<file path="src/rtl/bt_pkg.sv">
// Shared definitions for the balanced-ternary calculator sequencer:
// trit encodings, FSM states and operand-frame layout.
package bt_pkg;

  localparam int TRIT_W    = 2;
  localparam int NUM_TRITS = 4;
  localparam int FRAME_W   = TRIT_W * NUM_TRITS;

  localparam logic [TRIT_W-1:0] TRIT_NEG  = 2'b01;
  localparam logic [TRIT_W-1:0] TRIT_ZERO = 2'b11;
  localparam logic [TRIT_W-1:0] TRIT_POS  = 2'b10;
  localparam logic [TRIT_W-1:0] TRIT_ILL  = 2'b00;

  // Operand frame layout: arrival order x1, x0, y1, y0 fills low to high.
  localparam int X1_LSB = 0;
  localparam int X0_LSB = 2;
  localparam int Y1_LSB = 4;
  localparam int Y0_LSB = 6;

  localparam logic [FRAME_W-1:0] FRAME_RESET = 8'hFF;

  typedef enum logic [2:0] {
    S_IDLE,
    S_LOAD,
    S_EXEC,
    S_HOLD,
    S_ERR
  } state_e;

  function automatic int slot_lsb(input logic [1:0] idx);
    case (idx)
      2'd0:    return X1_LSB;
      2'd1:    return X0_LSB;
      2'd2:    return Y1_LSB;
      default: return Y0_LSB;
    endcase
  endfunction

endpackage

</file>
<file path="src/rtl/bt_calc_sequencer_if.sv">
// Trit input stream and result handshake of the calculator sequencer.
interface bt_calc_sequencer_if;
  import bt_pkg::*;

  logic [TRIT_W-1:0]  trit_in;
  logic               trit_valid;
  logic               trit_ready;
  logic [FRAME_W-1:0] res_data;
  logic               res_err;
  logic               res_valid;
  logic               res_ready;

  modport master (
    output trit_in, trit_valid, res_ready,
    input  trit_ready, res_data, res_err, res_valid
  );

  modport slave (
    input  trit_in, trit_valid, res_ready,
    output trit_ready, res_data, res_err, res_valid
  );

endinterface

</file>
<file path="src/rtl/bt_trit_check.sv">
// Flags the one trit encoding that carries no value.
module bt_trit_check
  import bt_pkg::*;
(
  input  logic [TRIT_W-1:0] trit,
  output logic              illegal
);

  assign illegal = (trit == TRIT_ILL);

endmodule

</file>
<file path="src/rtl/bt_calc_sequencer.sv">
// Collects four trits into an operand frame for an external combinational
// calculator, waits EXEC_CYCLES, then hands the captured result off.
module bt_calc_sequencer
  import bt_pkg::*;
#(
  parameter int EXEC_CYCLES = 1
) (
  input  logic               clk,
  input  logic               rst_n,
  bt_calc_sequencer_if.slave bus,
  output logic [FRAME_W-1:0] calc_in,
  input  logic [FRAME_W-1:0] calc_out,
  output logic [7:0]         op_count
);

  localparam logic [3:0] EXEC_LOAD = 4'(EXEC_CYCLES);
  localparam logic [1:0] LAST_IDX  = 2'(NUM_TRITS - 1);

  state_e             state_q, state_d;
  logic [1:0]         idx_q;
  logic [3:0]         cnt_q;
  logic               err_q;
  logic               ready_q;
  logic               res_err_q;
  logic [FRAME_W-1:0] res_data_q;
  logic               ill_trit;
  logic               accept;
  logic               last_trit;
  logic               exec_done;
  logic               handoff;
  logic               res_valid;

  bt_trit_check u_trit_check (
    .trit    (bus.trit_in),
    .illegal (ill_trit)
  );

  assign accept    = bus.trit_valid && ready_q;
  assign last_trit = accept && (idx_q == LAST_IDX);
  assign exec_done = (state_q == S_EXEC) && (cnt_q == 4'd0);
  assign handoff   = res_valid && bus.res_ready;

  always_ff @(posedge clk or negedge rst_n) begin
    if (!rst_n) state_q <= S_IDLE;
    else        state_q <= state_d;
  end

  always_comb begin
    state_d   = state_q;
    res_valid = 1'b0;
    case (state_q)
      S_IDLE: if (accept) state_d = S_LOAD;
      S_LOAD: if (last_trit) state_d = S_EXEC;
      S_EXEC: if (cnt_q == 4'd0) state_d = err_q ? S_ERR : S_HOLD;
      S_HOLD, S_ERR: begin
        res_valid = 1'b1;
        if (bus.res_ready) state_d = S_IDLE;
      end
      default: state_d = S_IDLE;
    endcase
  end

  // trit_ready is registered from the next state so it stays low during
  // reset and rises on the first edge after release.
  always_ff @(posedge clk or negedge rst_n) begin
    if (!rst_n) begin
      ready_q    <= 1'b0;
      calc_in    <= FRAME_RESET;
      idx_q      <= 2'd0;
      err_q      <= 1'b0;
      cnt_q      <= 4'd0;
      res_data_q <= '0;
      res_err_q  <= 1'b0;
      op_count   <= 8'd0;
    end else begin
      ready_q <= (state_d == S_IDLE) || (state_d == S_LOAD);
      if (accept) begin
        calc_in[slot_lsb(idx_q) +: TRIT_W] <= bus.trit_in;
        idx_q <= idx_q + 2'd1;
        err_q <= err_q | ill_trit;
      end
      if (last_trit) begin
        cnt_q <= EXEC_LOAD;
      end else if ((state_q == S_EXEC) && (cnt_q != 4'd0)) begin
        cnt_q <= cnt_q - 4'd1;
      end
      if (exec_done) begin
        res_data_q <= err_q ? '0 : calc_out;
        res_err_q  <= err_q;
      end
      if (handoff) begin
        op_count  <= op_count + 8'd1;
        err_q     <= 1'b0;
        res_err_q <= 1'b0;
        idx_q     <= 2'd0;
      end
    end
  end

  assign bus.trit_ready = ready_q;
  assign bus.res_valid  = res_valid;
  assign bus.res_data   = res_data_q;
  assign bus.res_err    = res_err_q;

endmodule
</file>
<file path="src/flat_wrapper.sv">
// flat-port wrapper written by rule: the top's interface ports become plain ports
module bt_calc_sequencer_flat import bt_pkg::*;
#(
  parameter int EXEC_CYCLES = 1
)
  (clk, rst_n, calc_in, calc_out, op_count, bus_trit_in, bus_trit_valid, bus_res_ready, bus_trit_ready, bus_res_data, bus_res_err, bus_res_valid);
  bt_calc_sequencer_if bus_i ();
  input  logic clk;
  input  logic rst_n;
  output logic [FRAME_W-1:0] calc_in;
  input  logic [FRAME_W-1:0] calc_out;
  output logic [7:0] op_count;
  input wire logic [$bits(bus_i.trit_in)-1:0] bus_trit_in;
  input wire logic [$bits(bus_i.trit_valid)-1:0] bus_trit_valid;
  input wire logic [$bits(bus_i.res_ready)-1:0] bus_res_ready;
  output wire logic [$bits(bus_i.trit_ready)-1:0] bus_trit_ready;
  output wire logic [$bits(bus_i.res_data)-1:0] bus_res_data;
  output wire logic [$bits(bus_i.res_err)-1:0] bus_res_err;
  output wire logic [$bits(bus_i.res_valid)-1:0] bus_res_valid;
  assign bus_i.trit_in = bus_trit_in;
  assign bus_i.trit_valid = bus_trit_valid;
  assign bus_i.res_ready = bus_res_ready;
  assign bus_trit_ready = bus_i.trit_ready;
  assign bus_res_data = bus_i.res_data;
  assign bus_res_err = bus_i.res_err;
  assign bus_res_valid = bus_i.res_valid;
  bt_calc_sequencer #(.EXEC_CYCLES(EXEC_CYCLES)) u_core (.clk(clk), .rst_n(rst_n), .bus(bus_i), .calc_in(calc_in), .calc_out(calc_out), .op_count(op_count));
endmodule
</file>
<file path="config.mk">
export PLATFORM = asap7
export DESIGN_NAME = bt_calc_sequencer_flat
export DESIGN_NICKNAME = d
export VERILOG_FILES = /design/src/rtl/bt_pkg.sv /design/src/rtl/bt_calc_sequencer_if.sv /design/src/rtl/bt_trit_check.sv /design/src/rtl/bt_calc_sequencer.sv /design/src/flat_wrapper.sv
export SDC_FILE = /design/constraint.sdc
export NUM_CORES = 1
export LEC_CHECK = 0
export BUFFER_PORTS_ARGS = -buffer_cell BUFx2_ASAP7_75t_R
export CORE_UTILIZATION = 55
export CORNER = WC
export DETAILED_ROUTE_END_ITERATION = 6
export GPL_TIMING_DRIVEN = 0
export PLACE_DENSITY = 0.81
export SYNTH_ARGS = -nofsm -noshare
export SYNTH_HDL_FRONTEND = slang
export SYNTH_HIERARCHICAL = 1
export SYNTH_MINIMUM_KEEP_SIZE = 0
export SYNTH_SLANG_ARGS = --single-unit
</file>
<file path="constraint.sdc">
# times in ps, capacitances in fF
create_clock -name clk -period 670 [get_ports clk]
set_input_delay 134 -clock clk [delete_from_list [all_inputs] [get_ports clk]]
set_output_delay 134 -clock clk [all_outputs]
set_load 2 [all_outputs]
</file>
Yosys cells after proc, flatten, opt, wreduce, memory -nomap -nowiden:

Cells that the tools add are included.

* output and inout port bits: 27
* register bits: 36
* input port bits: 14
* word-level logic and storage cells: 59

* add/sub/neg operators: 4
* equal/unequal tests: 8
* reduce and logical (&&, ||, !) cells: 16
* shift operators: 2
* bitwise logic cells: 1
* mux-type cells: 19

Operators with widths (count)
* $neg A32 Y33: 1
* $shift A2 B33 Y8 const A: 1
* $shiftx A2 B33 Y8: 1
* $mux W32: 1
* $mux W3: 5
* $pmux W3 S4: 1
* $pmux W3 S3: 1
* $add A8 B1 Y8 const B: 1
* $bwmux W8: 1
* $mux W4: 2
* $mux W8: 1
* $eq A3 B1 Y1 const B: 2
* $eq A3 B2 Y1 const B: 2
* $logic_not A3 Y1: 2
* $reduce_bool A2 Y1: 3
* $logic_and A1 B1 Y1: 5
* $mux W1: 5
* $eq A2 B2 Y1 const B: 2
* $logic_not A2 Y1: 2
* $logic_not A4 Y1: 1
* $mux W2: 2
* $reduce_bool A4 Y1: 1
* $sub A4 B1 Y4 const B: 1
* $eq A3 B3 Y1 const B: 1
* other kinds (5): 5

Logic depth before layout (Yosys ltp):

Gate-level depths: netlist (run 1).

* word-level depth: 6
* depth in mapped cells: 6
* mapped depth without buffers: 5

By module:

Netlist (run 1), hierarchy kept.

By module, submodules not included
* bt_calc_sequencer: cells each 174, area each 25.413 sq um, instances 1, seq. area each 13.647 sq um
* bt_trit_check: cells each 1, area each 0.146 sq um, instances 1, seq. area each 0.000 sq um

Least setup slack after synthesis (run 1):

Ideal clock, no wire load.

* path type: register to register
* from: reg u_core.state_q[0]
* to: reg u_core.op_count[3]
* setup time: 38.2 ps
* cell stages (with the launch flop): 7
* path slack: 276.0 ps
* buffers on the path: 1
* period minus slack after synthesis: 394.0 ps
* arrival: 355.9 ps
* required time: 631.8 ps
* cells stage by stage: DFFASRHQNx1 -> INVx2 -> OR3x2 -> AO21x2 -> BUFx6f -> OR4x1 -> XNOR2x1

* cells in the longest elaborated chain, start to end: 4
* elaborated cells between the ends (all ways): 5
* classes of those cells: eq/ne (2); mux (1); reduce/logical (2)

Ends and longest elaborated chain
* from (decl): RTL line bt_calc_sequencer.sv:19 `state_e state_q, state_d;`
* from (signal assigned): RTL line bt_calc_sequencer.sv:45 `else state_q <= state_d;`
* $eq A3 B2 Y1 / $eq A3 B3 Y1 (equally long branches): RTL line bt_calc_sequencer.sv:51 `case (state_q)`
* $reduce_or A2 Y1 (*): RTL line bt_calc_sequencer.sv:51
* $mux W1 (*): RTL line bt_calc_sequencer.sv:51
* $logic_and A1 B1 Y1 (*): RTL line bt_calc_sequencer.sv:41 `assign handoff = res_valid && bus.res_ready;`
* to (signal assigned): RTL line bt_calc_sequencer.sv:92 `op_count <= op_count + 8'd1;`
* to (decl): RTL line bt_calc_sequencer.sv:13 `output logic [7:0] op_count`

Mark *: on every way between the ends. The rest lies on a longest branch, timed or not.
A chain may end at the register's enable or synchronous reset.

Worst setup path in the final report (run 1):

* from: reg u_core.state_q[0]
* to: out bus_res_valid

* cells in the longest elaborated chain, start to end: 3
* elaborated cells between the ends (all ways): 4
* classes of those cells: eq/ne (2); mux (1); reduce/logical (1)

Ends and longest elaborated chain
* $eq A3 B2 Y1 / $eq A3 B3 Y1 (equally long branches): RTL line bt_calc_sequencer.sv:51
* $reduce_or A2 Y1 (*): RTL line bt_calc_sequencer.sv:51
* $mux W1 (*): RTL line bt_calc_sequencer.sv:51
* to (decl): RTL line flat_wrapper.sv:19 `output wire logic [$bits(bus_i.res_valid)-1:0] bus_res_valid;`

Marks and branches as above.

==> results of run 1 <==
-- worst max-delay path: stages (launching register included) --
cell and delay (ps):
DFFASRHQNx1 129, INVx2 23, OR3x2 67, NAND2x1 25
BUFx2 35
-- registers in the layout, indices dropped and copies added, names as in the netlist --
register               cells
u_core/err_q               1
u_core/bus.res_err         1
u_core/state_q             3
u_core/bus.res_data        8
u_core/calc_in             8
u_core/bus.trit_ready      1
u_core/idx_q               2
u_core/cnt_q               4
u_core/op_count            8
-- metal layers --
layer / wire (um) / global-route usage / up-vias
M7: 0 / 0 / -
M6: 0 / 0 / 0
M5: 24 / 0.0351 / 0
M4: 40 / 0.0309 / 32
M3: 218 / 0.147 / 109
M2: 154 / 0.158 / 958
M1: - / - / 678
-- cells in the final DEF, fill, tap and decap left out --
master / netlist / final
BUFx2: 7 / 52
DFFASRHQNx1: 36 / 36
TIEHIx1: 1 / 36
INVx1: 35 / 35
AND3x1: 15 / 15
NAND2x1: 14 / 14
AO21x1: 11 / 11
OA21x2: 10 / 10
OR3x1: 9 / 9
XNOR2x1: 6 / 6
OR4x1: 5 / 5
INVx2: 3 / 3
OR2x2: 3 / 3
OAI21x1: 3 / 3
XNOR2x2: 3 / 3
BUFx10: 0 / 2
AND4x1: 2 / 2
OA211x2: 2 / 2
OR5x1: 2 / 2
BUFx8: 0 / 1
OR3x2: 1 / 1
AND5x1: 1 / 1
OAI22x1: 1 / 1
AOI211x1: 1 / 1
AO21x2: 1 / 1
BUFx6f: 1 / 1
AND2x2: 1 / 1
NOR2x2: 1 / 1
-- metrics by stage --
stage | cell area, um^2 | power, mW | std cells | utilization
finish | 32.4 | 0.210 | 306 | 0.740
floorplan | 27.1 | 0.151 | 210 | -
detailed placement | 31.4 | 0.175 | 298 | 0.718
global route | 32.4 | 0.217 | 306 | 0.740
global placement | 31.4 | 0.174 | 298 | 0.718
CTS | 32.4 | 0.210 | 306 | 0.740
-- area by class of cell --
class | instances | area [um^2] | area share
plain buffers | 8 | 0.656 | 0.0203
clock buffers | 8 | 0.948 | 0.0293
inverters | 38 | 1.71 | 0.0527
multi-input cells | 92 | 9.51 | 0.294
flip-flops and latches | 36 | 13.6 | 0.422
well taps | 48 | 1.40 | 0.0433
tie cells | 36 | 1.57 | 0.0487
repair buffers | 40 | 2.92 | 0.0901
-- path summary, 6_finish.rpt --
path	startpoint	endpoint	slack, ps	cells after the start
max in group asynchronous	rst_n	u_core/calc_in[6]$_DFFE_PN1P_	458	1
setup reg to reg	u_core/state_q[0]$_DFF_PN0_	u_core/op_count[3]$_DFFE_PN0P_	246	6
setup / recovery	u_core/state_q[0]$_DFF_PN0_	bus_res_valid	178	4
hold reg to reg	u_core/op_count[7]$_DFFE_PN0P_	u_core/op_count[7]$_DFFE_PN0P_	98	2
hold / removal	bus_res_ready	u_core/state_q[2]$_DFF_PN0_	70	2
min in group asynchronous	rst_n	u_core/state_q[0]$_DFF_PN0_	100	1
-- power by group --
group / internal (mW) / switching (mW)
clock: 0.0196 / 0.0160
sequential: 0.0707 / 0.0132
combinational: 0.0440 / 0.0457
-- logic make-up after synthesis --
group | Yosys count | synth area share
xor+xnor | 9 | 0.0599
simple gates | 54 | 0.195
other cells | 1 | 0.00171
compound gates | 29 | 0.117
flops | 36 | 0.534
buf+inv | 46 | 0.0924
==> results.cfg, run 1 <==
[synth]
synth-seq-cells = 36
seq_area_frac_synth = 0.534
synth_most_common_cell = DFFASRHQNx1
yosysTopAreaCellShare = 0.534
synthTopCellsByArea = DFFASRHQNx1 (53%), INVx1 (6.0%), AND3x1 (5.1%)
syn_area_per_cell_um2 = 0.146
synthArstFlopShare = 1.00
synth_area_um2 = 25.6
syn_inst = 175
yosys_warnings = 34
netlist_top_cells_count = DFFASRHQNx1 (36), INVx1 (35), AND3x1 (15)
synthFlopType = DFFASRHQNx1
yosysUniqueCellTypes = 26
yosysTopAreaCell = DFFASRHQNx1

[global_route]
overflow = 0
grt_pass1_vias = 1705
grt_use_total = 0.0754
grt_max_degree = 37
grt_pass1_wl_um = 747

[sta]
layout_min_cycle_time_ps = 492
setup_viol = 0
setup_tns_ps = 0
report.final.slew_viol_count = 0
final_hold_viol_count = 0
finalCritPeriodShare = 0.735
skew_ps = 8.48
relSlewSlack = 0.201
holdWs_ps = 70.1
fmax_mhz = 2030
rsz0062_at_grt = false
setup_ws_ps = 178
tightest_slew_ps = 256

[power_and_ir_drop]
powerDensity_nw_per_um2 = 6480
ir_drop_v = 0.00154
leakage_nw = 303

[cts]
insertion_delay_ps = 78
cts_root_buf = BUFx2
cts_resized = 0
ctsHoldBuffers = 0
cts_tree = done
cts_buffers = 5
clockBufferDepth = 2
postCtsSetupBuffers = 0
cts_sinks = 36
clk_pin_slew_ps = 52
htree_levels = 2

[critical_path]
critPathMaxFanout = 7
crit_type = reg -> out
worst_ep_required_time_ps = 536
worstSetupEndpointType = output pin
cp.arrival_ps = 358
critPathLaunchType = register

[route]
firstDrtPassIters = 3
routedWlPerCell_um = 1.43
drc = 0
viasPerCell = 5.81
wirelength_um = 438
drt.antenna.violating_nets = 0
route.vias.total = 1777
drtIter0Drc = 38

[die]
core-area_um2 = 43.7
die_h_um = 8.82
num_io_pins = 41
initial_core_util = 0.584
die_x_um = 8.82
row_count = 24
die_area_um2 = 77.7

[place]
post-place-ws_ps = 258
routabilityCongestion = 0.504
place_hpwl_um = 324
portBuffers = 40

[final_layout]
antennaDiodeCount = 0
layout-drive-gt1-share = 0.314
area.growth.synth_to_final_pct = 26.6
nets = 271
fill_cells = 239

[min_path]
hp-class = in -> reg

[run]
cap_violations = 0

[status]
outcome = complete, no violations
Note: power is estimated with default switching activity, not from simulation.
==> inputs of run 2 (changes only) <==
ABC_AREA = 1   (was default)
CORE_UTILIZATION = 50   (was 55)
PLACE_DENSITY = 0.77   (was 0.81)
clock period = 450 ps   (was 670 ps; I/O delays follow)
==> run 2 against run 1 <==
  * Routed wire length shrank 2.1%
  * Power grew 64%
  * Cell area grew 7.1%
  * Combinational power grew 84%
  * Flip-flop and latch count is the same
  * Sequential share of layout area shrank 2.8 points
  * Register-to-register slack lost 180 ps
  * Synthesized cell count grew 8.6%
  * Critical path depth grew 1
  * Setup slack lost 140 ps
  * Worst hold slack lost 38 ps
  * Clock-buffer cell count shrank 1
  * Largest cell class unchanged
  * Largest power group unchanged
  * Highest routed layer unchanged
==> results.cfg, run 2 <==
[route]
routedWlPerCell_um = 1.32
route.vias.total = 1781
drtIter0Drc = 21
drt.antenna.violating_nets = 0
viasPerCell = 5.46
wirelength_um = 429
drc = 0
firstDrtPassIters = 4

[sta]
rsz0062_at_grt = false
setup_ws_ps = 41.4
tightest_slew_ps = 261
final_hold_viol_count = 0
report.final.slew_viol_count = 0
layout_min_cycle_time_ps = 409
holdWs_ps = 31.8
skew_ps = 6.84
setup_viol = 0
relSlewSlack = 0.186
finalCritPeriodShare = 0.908
fmax_mhz = 2450
setup_tns_ps = 0

[final_layout]
layout-drive-gt1-share = 0.283
layout_commonest_cell = BUFx2
final_design_area_no_fill_um2 = 34.6
nets = 286
final_cell_mix = BUFx2 (47), INVx1 (43), DFFASRHQNx1 (36), TIEHIx1 (36), NOR2x1 (20)
layout.cells.non_filler = 326
antennaDiodeCount = 0
area.growth.synth_to_final_pct = 23.8
final_core_util = 0.638

[cts]
insertion_delay_ps = 75
cts_sinks = 36
clockBufferDepth = 2
postCtsSetupBuffers = 0
cts_buffers = 5
ctsHoldBuffers = 0
clk_pin_slew_ps = 49
cts_root_buf = BUFx2
htree_levels = 2
cts_resized = 0
cts_tree = done

[power_and_ir_drop]
leakage_nw = 315
ir_drop_v = 0.00219
power_uw = 345
powerDensity_nw_per_um2 = 9950

[global_route]
grt_use_total = 0.0653
grt_max_degree = 37
grt_pass1_wl_um = 749
overflow = 0
grt_pass1_vias = 1710

[die]
row_count = 27
die_area_um2 = 89.9
die_x_um = 9.48
die_h_um = 9.48
num_io_pins = 41
core-area_um2 = 54.3
initial_core_util = 0.515

[synth]
yosysUniqueCellTypes = 29
netlist_top_cells_count = INVx1 (43), DFFASRHQNx1 (36), NOR2x1 (20)
syn_inst = 190
seq_area_frac_synth = 0.488
synthFlopType = DFFASRHQNx1
synthTopCellsByArea = DFFASRHQNx1 (49%), INVx1 (6.7%), NOR2x1 (6.3%)
syn_area_per_cell_um2 = 0.147
yosysTopAreaCell = DFFASRHQNx1
synthArstFlopShare = 1.00
synth-seq-cells = 36
yosys_warnings = 34
yosysTopAreaCellShare = 0.488
synth_most_common_cell = INVx1
synth_area_um2 = 28.0

[critical_path]
path_buf_inv = 3
crit_type = reg -> out
slowest_stage = DFFASRHQNx1
critPathMaxFanout = 6
cp.arrival_ps = 319
worstSetupEndpointType = output pin
worstReg2RegStart = u_core/cnt_q[0]$_DFFE_PN0P_
critPathTopFamily = flip-flops
r2r_setup_slack_ps = 68
path_cells = BUFx6f, INVx4, NAND3x1, NAND2x1, BUFx2
critPathLaunchType = register
rr_worst_depth = 7
max_stage_delay_ps = 96
r2r-end = u_core/bus.trit_ready$_DFF_PN0_
worst_ep_required_time_ps = 360

[place]
portBuffers = 40
routabilityCongestion = 0.506
post-place-ws_ps = 71.6
place_hpwl_um = 335
dpl_cell_area_um2 = 34.0
dp.cells = 319

[min_path]
hold_end = u_core/bus.res_data[2]$_DFFE_PN0P_
min_from = calc_out[2]
hold_depth = 3
hp-class = in -> reg

[run]
cap_violations = 0

[status]
outcome = complete, no violations
## run 2: report_power, final
| group | total [mW] | leakage, nW | switching [mW] | internal, mW |
|---|---|---|---|---|
| sequential | 0.139 | 86.5 | 0.0235 | 0.116 |
| combinational | 0.165 | 219 | 0.0901 | 0.0747 |
| clock | 0.0405 | 9.90 | 0.0226 | 0.0178 |
## run 2: area by class of cell
class                      instances  area (um^2)
tap                               54         1.57
clock buffer                       7        0.642
sequential                        36         13.6
tie                               36         1.57
buffer                             5        0.627
fill                             300         19.7
inverter                          46         2.10
timing repair buffer              40         2.92
multi-input combinational        102         11.6
## run 2: worst reg2reg max path: cells and delay by family, from the launching register on
family	cells	stage delay (ps)
flip-flops	1	126
AND/OR/NAND/NOR	7	231
## run 2: layer usage
metal  track usage  vias up  wire length, um
M7               0        -                0
M6               0        0                0
M5          0.0312        0               23
M4          0.0308       31               42
M3           0.116       82              200
M2           0.146      962              163
M1               -      706                -
## run 2: worst max path at each step
| stage | start | cells past startpoint | slack [ps] | endpoint |
|---|---|---|---|---|
| 5_1_grt | u_core/state_q[0]$_DFF_PN0_ | 4 | 25 | bus_res_valid |
| 6_report | u_core/state_q[2]$_DFF_PN0_ | 5 | 41 | bus_res_valid |
| 2_1_floorplan | u_core/cnt_q[0]$_DFFE_PN0P_ | 7 | 93 | u_core/bus.trit_ready$_DFF_PN0_ |
| 4_1_cts | u_core/state_q[0]$_DFF_PN0_ | 4 | 37 | bus_res_valid |
| 3_5_place_dp | u_core/cnt_q[0]$_DFFE_PN0P_ | 7 | 72 | u_core/bus.trit_ready$_DFF_PN0_ |
| 3_3_place_gp | u_core/cnt_q[0]$_DFFE_PN0P_ | 7 | 75 | u_core/bus.trit_ready$_DFF_PN0_ |
## run 2: logic make-up after synthesis
logic type | count (synthesis) | share of synthesized area
other | 1 | 0.00156
XOR/XNOR | 3 | 0.0177
buffers and inverters | 51 | 0.0974
AND/OR/NAND/NOR | 64 | 0.252
AO/OA/AOI/OAI | 35 | 0.144
flip-flops | 36 | 0.488
==> inputs of run 3 (changes only) <==
BUFFER_PORTS_ARGS = -buffer_cell BUFx3_ASAP7_75t_R   (was -buffer_cell BUFx2_ASAP7_75t_R)
==> run 3 against run 2 <==
  * Maximum frequency fell by 0.61%
  * Cell area up 2.6%
  * Sequential power about the same
  * Power is 6.8% higher
  * Combinational power increased by 7%
  * Critical path type unchanged
  * First-iteration DRC count is 120% higher
  * Register-to-register slack improved by 2 ps
==> results.cfg, run 3 (same netlist as run 2, synthesis figures left out) <==
[status]
outcome = complete, no violations

[power_and_ir_drop]
powerDensity_nw_per_um2 = 10400
power_uw = 368
leakage_nw = 345
ir_drop_v = 0.00252

[route]
wl_m4_um = 39
m2Wirelength_um = 169
routed.top_layer = M5
wirelength_um = 439
firstDrtPassIters = 2
viasPerCell = 5.50
drt.antenna.violating_nets = 0
wl_m3_um = 205
routedWlPerCell_um = 1.34
route.vias.total = 1800
drtIter0Drc = 47
drc = 0

[critical_path]
worstSetupEndpointType = output pin
path_cells = BUFx6f, NAND3x1, NAND2x1, BUFx3
critPathMaxFanout = 6
crit_type = reg -> out
rr_worst_depth = 7
path_buf_inv = 2
max_stage_delay_ps = 103
slowest_stage = DFFASRHQNx1
cp.arrival_ps = 321
critPathTopFamily = flip-flops
worstReg2RegStart = u_core/cnt_q[0]$_DFFE_PN0P_
r2r-end = u_core/bus.trit_ready$_DFF_PN0_
worst_ep_required_time_ps = 360
critPathLaunchType = register
r2r_setup_slack_ps = 71

[min_path]
min_from = calc_out[6]
hold_depth = 3
hp-class = in -> reg
hold_end = u_core/bus.res_data[6]$_DFFE_PN0P_

[cts]
cts_tree = done
clk_pin_slew_ps = 55
ctsHoldBuffers = 0
clockBufferDepth = 2
cts_sinks = 36
cts_root_buf = BUFx2
cts_buffers = 5
postCtsSetupBuffers = 0
cts_resized = 0
htree_levels = 2
insertion_delay_ps = 78

[run]
cap_violations = 0

[global_route]
grt_use_total = 0.0650
overflow = 0
grt_pass1_wl_um = 743
grt_max_degree = 37
grt_pass1_vias = 1703

[die]
initial_core_util = 0.515
row_count = 27
die_h_um = 9.48
die_area_um2 = 89.9
core-area_um2 = 54.3
num_io_pins = 41
die_x_um = 9.48

[sta]
holdWs_ps = 24.5
fmax_mhz = 2430
layout_min_cycle_time_ps = 411
relSlewSlack = 0.442
setup_viol = 0
tightest_slew_ps = 179
setup_tns_ps = 0
report.final.slew_viol_count = 0
rsz0062_at_grt = false
skew_ps = 9.44
finalCritPeriodShare = 0.914
final_hold_viol_count = 0

[final_layout]
final_cell_mix = INVx1 (43), BUFx3 (40), DFFASRHQNx1 (36), TIEHIx1 (36), NOR2x1 (20)
antennaDiodeCount = 0
final_core_util = 0.654
layout_commonest_cell = INVx1
layout.cells.non_filler = 327
area.growth.synth_to_final_pct = 27.0
nets = 286
layout-drive-gt1-share = 0.286

[place]
dp.cells = 319
portBuffers = 40
place_hpwl_um = 338
routabilityCongestion = 0.505
[run 3: power by group]
| part | total (mW) | switching, mW | internal (mW) |
|---|---|---|---|
| registers | 0.139 | 0.0236 | 0.115 |
| clock network | 0.0534 | 0.0242 | 0.0293 |
| logic | 0.176 | 0.0917 | 0.0836 |
| total | 0.368 | 0.140 | 0.228 |
[run 3: tightest hold or removal path, cell delays in order]
cell and delay (ps):
BUFx3 21, INVx1 12, OAI22x1 12
[run 3: layout make-up]
| cell class | count | area (um^2) |
|---|---|---|
| fillers | 307 | 18.8 |
| plain buffers | 5 | 0.627 |
| clock buffers | 8 | 0.948 |
| well taps | 54 | 1.57 |
| flip-flops and latches | 36 | 13.6 |
| repair buffers | 40 | 3.50 |
| tie cells | 36 | 1.57 |
| inverters | 46 | 2.10 |
| multi-input cells | 102 | 11.6 |
[run 3: worst max-delay path by stage]
stage / from / endpoint / cells past startpoint
final: u_core/state_q[0]$_DFF_PN0_ / bus_res_valid / 4
after detailed placement: u_core/cnt_q[0]$_DFFE_PN0P_ / u_core/bus.trit_ready$_DFF_PN0_ / 7
after global routing: u_core/state_q[0]$_DFF_PN0_ / bus_res_valid / 4
after global placement: u_core/cnt_q[0]$_DFFE_PN0P_ / u_core/bus.trit_ready$_DFF_PN0_ / 7
after CTS: u_core/state_q[0]$_DFF_PN0_ / bus_res_valid / 4
after floorplan: u_core/cnt_q[0]$_DFFE_PN0P_ / u_core/bus.trit_ready$_DFF_PN0_ / 7
[run 3: per-layer routing]
metal  GRT usage  up-vias
M2         0.143      967
M5        0.0312        0
M1             -      707
M7             0        -
M4        0.0262       28
M6             0        0
M3         0.121       98
[run 3: metrics by stage]
step | instance area [um^2] | setup WS [ps]
floorplan | 29.5 | 93.2
global placement | 34.6 | 75.2
detailed placement | 34.6 | 71.2
CTS | 35.5 | 34.2
global route | 35.5 | 24.9
finish | 35.5 | 38.9
